===== config.mk =====
export PLATFORM = ihp-sg13g2
export DESIGN_NAME = mccoy_instr_feeder
export DESIGN_NICKNAME = d
export VERILOG_FILES = /design/src/rtl/mccoy_instr_feeder.sv
export SDC_FILE = /design/constraint.sdc
export NUM_CORES = 1
export LEC_CHECK = 0
export BUFFER_PORTS_ARGS = -buffer_cell sg13g2_buf_2
export CORE_ASPECT_RATIO = 1.25
export CORE_MARGIN = 25
export CORE_UTILIZATION = 50
export DETAILED_ROUTE_END_ITERATION = 10
export GPL_ROUTABILITY_DRIVEN = 0
export GPL_TIMING_DRIVEN = 0
export PLACE_DENSITY_LB_ADDON = 0.05
export SLEW_MARGIN = 40
export SYNTH_ARGS = -nofsm -noshare
export SYNTH_HDL_FRONTEND = slang
export SYNTH_SLANG_ARGS = --single-unit
export TNS_END_PERCENT = 20

===== constraint.sdc =====
create_clock -name i_clk -period 2.05 [get_ports i_clk]
set_input_delay 0.205 -clock i_clk [delete_from_list [all_inputs] [get_ports i_clk]]
set_output_delay 0.205 -clock i_clk [all_outputs]
set_load 0.005 [all_outputs]

===== src/rtl/mccoy_instr_feeder.sv =====
// mccoy_instr_feeder: program buffer and replay sequencer feeding the McCoy core's 6-bit instruction port.
// Latency: start -> busy next cycle, mem[0] on instr one cycle later; one instruction per cycle, redirect has a one-instruction shadow.
// Backpressure: load_ready only in IDLE and while not full; halt stalls replay with pc held and instr_valid low.
// Build option: define FEEDER_LOOP_EN to replay the program endlessly (end of program and out-of-range redirect wrap to 0, done tied low).
module mccoy_instr_feeder #(
  parameter int         DEPTH     = 16,
  parameter int         AW        = 4,
  parameter logic [5:0] NOP_INSTR = 6'b000000
) (
  input  logic          i_clk,
  input  logic          i_reset,
  input  logic          i_load_valid,
  input  logic [5:0]    i_load_data,
  output logic          o_load_ready,
  input  logic          i_start,
  input  logic          i_halt,
  input  logic          i_clear,
  input  logic          i_redirect_valid,
  input  logic [AW-1:0] i_redirect_addr,
  output logic [5:0]    o_instr,
  output logic          o_instr_valid,
  output logic [AW-1:0] o_pc,
  output logic [AW:0]   o_prog_len,
  output logic          o_busy,
  output logic          o_done
);

  typedef enum logic [1:0] {
    ST_IDLE = 2'd0,
    ST_RUN  = 2'd1,
    ST_DONE = 2'd2
  } state_t;

  localparam logic [AW:0] LP_DEPTH = (AW+1)'(DEPTH);

  state_t        r_state;
  logic [5:0]    r_mem [DEPTH];
  logic [AW-1:0] r_pc;
  logic [AW:0]   r_prog_len;
  logic [5:0]    r_instr;
  logic          r_instr_valid;

  logic          w_load_ready;
  logic          w_load_fire;
  logic          w_last;
  logic          w_redir_ok;
  logic [AW-1:0] w_pc_inc;

  // Words are only accepted while idle and the buffer has room.
  assign w_load_ready = (r_state == ST_IDLE) && (r_prog_len < LP_DEPTH);
  assign w_load_fire  = i_load_valid && w_load_ready;
  // The word being issued is the final one of the program.
  assign w_last       = ({1'b0, r_pc} == (r_prog_len - 1'b1));
  // A redirect is honoured only if it lands inside the loaded program.
  assign w_redir_ok   = ({1'b0, i_redirect_addr} < r_prog_len);
  assign w_pc_inc     = r_pc + 1'b1;

  // Program storage: accepted word lands at the current length; contents survive clear (length gates use).
  always_ff @(posedge i_clk) begin
    if (w_load_fire && !i_reset && !i_clear) begin
      r_mem[r_prog_len[AW-1:0]] <= i_load_data;
    end
  end

  // Sequencer FSM: load in IDLE, replay one word per cycle in RUN, park in DONE.
  always_ff @(posedge i_clk) begin
    if (i_reset || i_clear) begin
      r_state       <= ST_IDLE;
      r_pc          <= '0;
      r_prog_len    <= '0;
      r_instr       <= NOP_INSTR;
      r_instr_valid <= 1'b0;
    end else begin
      // Nothing is issued unless RUN issues below.
      r_instr       <= NOP_INSTR;
      r_instr_valid <= 1'b0;
      case (r_state)
        ST_IDLE: begin
          if (w_load_fire) begin
            r_prog_len <= r_prog_len + 1'b1;
          end
          // A word accepted on the start edge counts toward the length.
          if (i_start && (w_load_fire || (r_prog_len != '0))) begin
            r_state <= ST_RUN;
            r_pc    <= '0;
          end
        end
        ST_RUN: begin
          // Halt wins over redirect: pc holds and the output stays NOP.
          if (!i_halt) begin
            r_instr       <= r_mem[r_pc];
            r_instr_valid <= 1'b1;
            if (i_redirect_valid && w_redir_ok) begin
              r_pc <= i_redirect_addr;
            end else if (i_redirect_valid || w_last) begin
`ifdef FEEDER_LOOP_EN
              r_pc <= '0;
`else
              r_state <= ST_DONE;
`endif
            end else begin
              r_pc <= w_pc_inc;
            end
          end
        end
        ST_DONE: begin
          if (i_start) begin
            r_state <= ST_RUN;
            r_pc    <= '0;
          end
        end
        default: begin
          r_state <= ST_IDLE;
        end
      endcase
    end
  end

  assign o_load_ready  = w_load_ready;
  assign o_instr       = r_instr;
  assign o_instr_valid = r_instr_valid;
  assign o_pc          = r_pc;
  assign o_prog_len    = r_prog_len;
  assign o_busy        = (r_state == ST_RUN);
`ifdef FEEDER_LOOP_EN
  assign o_done        = 1'b0;
`else
  assign o_done        = (r_state == ST_DONE);
`endif

endmodule


==> results.ini, run 1 <==
[setup_path]
r2r_cells=7
critPathLaunch=o_pc[0]
required_ns=2.29
start_kind=register
cp-endpoint=o_instr[3]
regToRegSetupSlack_ns=0.23
crit_path_max_fanout=8
r2r-start=o_pc[0]
cp-end-kind=register
r2r-end=o_instr[3]
arrival_ns=2.06
worst-setup-path-type=reg2reg

[pwr]
p_switching_mw=1.07
p_comb_share_pct=4.8
intPower_mw=5.62
seq_power_share_pct=46.8
ir_worst_vdd_mv=12.1
p_leak_nw=517
power_density_nw_per_um2=515
power_switching_share_pct=16.1
clkPwrFrac_pct=48.3

[routing]
routed_via_density=5.90
vias=3750
drc=0
wirelength_mm=18.6
ant_nets=0
first_pass_iters=4
first_iter_violations=212
wire_per_inst_um=29.2

[clock_network]
cts_tree=done
clockBufferDepth=3
clkSlewWorstSetupHoldPaths_ns=0.02
cts_setup_buffers=0
cts-buffers-inserted=49
cts_sinks=114
cts.htree.levels=5
clk_latency_ns=0.36
cts_root_buf=buf_8
ctsHoldBuffers=0
cts_resized=0

[min_path]
holdPathStages=4
hold_class=in2reg

[timing]
max_freq_ghz=0.548
setup_slack_ns=0.227
worst_slew_pin_slew_ns=0.401
finalCriticalPeriod_ns=1.82
finalSetupTns_ns=0
slew_viol_final=0
relSlewSlack_pct=84.0
setup_viol=0
rsz0062_at_grt=false
drv_fanout=1
period_share_pct=88.9
finalClockSkew_ns=0.0111
hold_violations=0

[grt]
metal2_usage_pct=17.9
grt_pass1_wl_mm=28.9
grt_max_degree=17
grt_pass1_vias=4060
grt_antenna_before_repair=0
gr-usage-all-layers_pct=6.95
grt-ovfl-total=0
use_metal4_pct=0.0711
grt_use_metal3_pct=10.6
busiest_layer=Metal2

[floorplan]
tap_cells=0
io_pins=36
start_util_pct=51.8
row_count=41
fp.dieW_um=178
die_h_um=210
die-area_um2=37300
core_um2=19700

[outcome]
violations=max-fanout violations
status=finished, violations left

[finish]
mostFrequentLayoutCells=dfrbpq_1, tiehi, mux2_1
final_layout_size_suffix_gt1_share_pct=17.9
antennaDiodeCount=0
final_nets=641
area_delta_synth_final_pct=27.2
nFillCells=887

[synthesis]
synth.area.top_cells=dfrbpq_1, mux2_1, mux4_1, nor2_2, buf_1
yosys_register_bits=114
ys_warn_count=1
syn_area_per_cell_um2=24.6
seq_area_frac_synth_pct=54.7
synth_area_um2=10200
synth_cells=415
yosysUniqueCellTypes=34
synth_top_area_share_pct=54.7
synth_top_cell_by_area=dfrbpq_1

[placement]
port_buffers=28
hpwl_mm=14.0
dpl_worst_slack_ns=0.0452

[job]
max_cap_violations=0

-- stage by stage --
| step | power (mW) | std cells | hold WS (ns) | cell area, µm² | utilization [%] |
|---|---|---|---|---|---|
| after floorplan | 3.40 | 528 | 0.299 | 11000 | - |
| after global routing | 6.86 | 636 | 0.0377 | 13000 | 65.9 |
| final | 6.69 | 636 | 0.0522 | 13000 | 65.9 |
| after CTS | 6.71 | 636 | 0.0383 | 13000 | 65.9 |
| after detailed placement | 3.48 | 573 | 0.309 | 11400 | 57.9 |
| after global placement | 3.46 | 556 | 0.308 | 11300 | 57.2 |
-- cell type report --
class	instances	area [µm²]	area share [%]
Buffer	33	316	2.43
Clock buffer	49	1500	11.6
Clock inverter	14	76.2	0.587
Inverter	11	59.9	0.461
Multi-Input combinational cell	256	4240	32.7
Sequential cell	114	5580	43.0
Tie cell	114	827	6.37
Timing Repair Buffer	45	381	2.93
-- critical path, stage by stage, from the launching register on --
cell and delay, ns:
dfrbpq_1 0.21, buf_2 0.15, buf_1 0.32, buf_2 0.18, buf_2 0.23, mux4_1 0.31
mux4_1 0.20, nor2b_1 0.08
-- worst min-delay path by stage --
stage	start	end	slack (ns)
after detailed placement	r_mem[14][4]	r_mem[14][4]	0.31
final	i_reset	r_state[0]	0.05
after floorplan	r_mem[13][5]	r_mem[13][5]	0.30
after global routing	i_reset	r_state[0]	0.04
after CTS	i_reset	r_state[0]	0.04
after global placement	r_mem[1][2]	r_mem[1][2]	0.31
-- state kept, by name, summed over array words and instances (netlist names) --
register,flops
o_instr,6
o_instr_valid,1
o_pc,4
o_prog_len,5
r_mem,96
r_state,2
-- Yosys cell counts (all sizes together) --
library cell / number
a21o: 4
a21oi: 7
a221oi: 6
a22oi: 2
and2: 3
and3: 4
and4: 1
buf: 33
dfrbpq: 114
inv: 11
mux2: 96
mux4: 30
nand2: 11
nand2b: 10
nand3: 2
nand3b: 2
nand4: 3
nor2: 28
nor2b: 13
nor3: 7
nor4: 1
o21ai: 8
or2: 5
or4: 3
tiehi: 1
xnor2: 5
xor2: 5
-- power groups by stage --
stage / clock network [mW] / logic [mW] / registers [mW]
final: 3.23 / 0.323 / 3.13
after global routing: 3.38 / 0.351 / 3.14
after CTS: 3.26 / 0.321 / 3.13
after detailed placement: 0 / 0.319 / 3.16
after global placement: 0 / 0.308 / 3.15
after floorplan: 0 / 0.248 / 3.15
-- cells by family (layout without fill, tap and decap cells) --
logic type	count (synthesis)	in the layout	share of synthesized area [%]
XOR/XNOR	10	10	1.42
multiplexers	126	126	28.3
AO/OA/AOI/OAI	27	27	2.90
AND/OR/NAND/NOR	93	93	8.97
buffers and inverters	44	152	3.68
flip-flops	114	114	54.7
other	1	114	0.0711
-- metal layers --
| metal | wire, µm | up-vias |
|---|---|---|
| Metal5 | 0 | - |
| Metal4 | 370 | 0 |
| Metal3 | 7800 | 54 |
| Metal2 | 10400 | 1758 |
| Metal1 | - | 1938 |
No activity file was read; power rests on OpenSTA's default activity.
==> run 2: changes to the inputs <==
--- a/config.mk
+++ b/config.mk
@@ -5,14 +5,16 @@
 export SDC_FILE = /design/constraint.sdc
 export NUM_CORES = 1
 export LEC_CHECK = 0
+export ABC_CLOCK_PERIOD_IN_PS = 2050
 export BUFFER_PORTS_ARGS = -buffer_cell sg13g2_buf_2
 export CORE_ASPECT_RATIO = 1.25
 export CORE_MARGIN = 25
 export CORE_UTILIZATION = 50
+export CTS_BUF_LIST = sg13g2_buf_8
 export DETAILED_ROUTE_END_ITERATION = 10
 export GPL_ROUTABILITY_DRIVEN = 0
 export GPL_TIMING_DRIVEN = 0
-export PLACE_DENSITY_LB_ADDON = 0.05
+export PLACE_DENSITY = 0.72
 export SLEW_MARGIN = 40
 export SYNTH_ARGS = -nofsm -noshare
 export SYNTH_HDL_FRONTEND = slang
==> results.ini, run 2 (synthesized netlist as in run 1, its figures left out) <==
[grt]
grt_max_degree=17  ; unchanged
grt-ovfl-total=0  ; unchanged
gr-usage-all-layers_pct=7.08  ; +0.13 points
grt_pass1_wl_mm=29.0  ; +0.67%
grt_antenna_before_repair=0  ; unchanged
grt_pass1_vias=4020  ; -0.99%

[floorplan]
io_pins=36  ; unchanged
die_h_um=210  ; unchanged
row_count=41  ; unchanged
die-area_um2=37300  ; unchanged
core_um2=19700  ; unchanged
tap_cells=0  ; unchanged
fp.dieW_um=178  ; unchanged
start_util_pct=51.8  ; unchanged

[outcome]
status=finished, violations left
violations=max-fanout violations

[clock_network]
cts.htree.levels=5  ; unchanged
cts_sinks=114  ; unchanged
cts_root_buf=buf_8
cts_setup_buffers=0  ; unchanged
cts-buffers-inserted=49  ; unchanged
clkSlewWorstSetupHoldPaths_ns=0.02  ; about the same
clockBufferDepth=3  ; unchanged
clk_latency_ns=0.30  ; -0.06 ns
cts_tree=done

[finish]
final_cell_area_um2=12600  ; -2.7%
mostFrequentLayoutCells=dfrbpq_1, tiehi, mux2_1
final_cells=636  ; unchanged
antennaDiodeCount=0  ; unchanged
area_delta_synth_final_pct=23.8
nFillCells=920  ; +3.7%
final_layout_size_suffix_gt1_share_pct=17.9  ; unchanged
largest_register_ffs=96  ; unchanged
final_util_pct=64.1  ; -1.8 points
final_nets=641  ; unchanged

[routing]
first_pass_iters=4  ; unchanged
wire_per_inst_um=30.1  ; +3.1%
wirelength_mm=19.2  ; +3.1%
drc=0  ; unchanged
routed_via_density=5.96  ; +1.0%
first_iter_violations=229  ; +8.0%
vias=3789  ; +1.0%
ant_nets=0  ; unchanged

[min_path]
hold_class=in2reg

[timing]
finalSetupTns_ns=0  ; unchanged
drv_fanout=1  ; unchanged
finalCriticalPeriod_ns=1.87  ; +0.0469 ns
slew_viol_final=0  ; unchanged
relSlewSlack_pct=83.9  ; -0.090 points
fin_hold_ws_ns=0.123  ; +0.0708 ns
hold_violations=0  ; unchanged
finalClockSkew_ns=0.00794  ; -0.00318 ns
rsz0062_at_grt=false
max_freq_ghz=0.535  ; -2.5%
period_share_pct=91.2  ; +2.3 points
setup_viol=0  ; unchanged
worst_slew_pin_slew_ns=0.403  ; +0.00225 ns

[pwr]
power_density_nw_per_um2=478  ; -7.2%
ir_worst_vdd_mv=7.43  ; -39%
p_leak_nw=526  ; +1.7%

[placement]
hpwl_mm=14.1  ; +0.35%
dp_cells=573  ; unchanged
port_buffers=28  ; unchanged
place_area_um2=11400  ; unchanged

[setup_path]
crit_path_max_fanout=8  ; unchanged
arrival_ns=2.04  ; -0.02 ns
start_kind=register
cp-end-kind=register
worst-setup-path-type=reg2reg
required_ns=2.22  ; -0.07 ns

[job]
max_cap_violations=0  ; unchanged

-- run 2: changes by cell type in the layout (fill, tap and decap cells not counted) --
cell,delta
buf_8,+16
buf_16,-16
-- run 2: area by class of cell --
| type | count | area, µm² | area share, % |
|---|---|---|---|
| tie cells | 114 | 827 | 6.54 |
| multi-input cells | 256 | 4240 | 33.6 |
| clock buffers | 49 | 1160 | 9.14 |
| clock inverters | 14 | 76.2 | 0.603 |
| flip-flops and latches | 114 | 5580 | 44.2 |
| inverters | 11 | 59.9 | 0.474 |
| repair buffers | 45 | 381 | 3.01 |
| plain buffers | 33 | 316 | 2.50 |
-- run 2: routing by layer --
metal   up-vias  GRT usage (%)  routed length [µm]  share of wire, %
Metal1     1944              -                   -                 -
Metal2     1775           18.9               11100                58
Metal3       70           9.85                7470                39
Metal4        0          0.616                 549               2.9
Metal5        -              0                   0                 0
-- run 2: final timing paths --
path	from	end	slack [ns]	depth (start not counted)
max	o_pc[1]	o_instr[0]	0.18	7
min	i_reset	o_pc[2]	0.12	3
max reg2reg	o_pc[1]	o_instr[0]	0.18	7
min reg2reg	r_mem[15][4]	r_mem[15][4]	0.31	1
-- run 2: per-stage QoR --
step	total power, mW	setup slack [ns]
floorplan	3.40	0.781
global placement	3.47	0.536
detailed placement	3.48	-0.00223
CTS	6.04	0.0372
global route	6.20	0.0930
finish	6.04	0.180
-- run 2: timing repair --
item,CTS,global route
endpoints found under the hold margin,0,0
hold buffers,0,0
gates resized for setup,1,1
endpoints found under the setup margin,2,4
-- run 2: where the power goes --
part / switching (mW) / internal [mW] / total (mW)
Clock: 0.811 / 1.76 / 2.57
Combinational: 0.153 / 0.180 / 0.333
Sequential: 0.0236 / 3.11 / 3.13
Total: 0.987 / 5.05 / 6.04
-- run 2: critical path, stage by stage, from the launching register on --
cell	delay [ns]
dfrbpq_1	0.21
buf_2	0.15
buf_1	0.31
buf_2	0.20
buf_2	0.24
mux4_1	0.33
mux4_1	0.20
nor2b_1	0.09
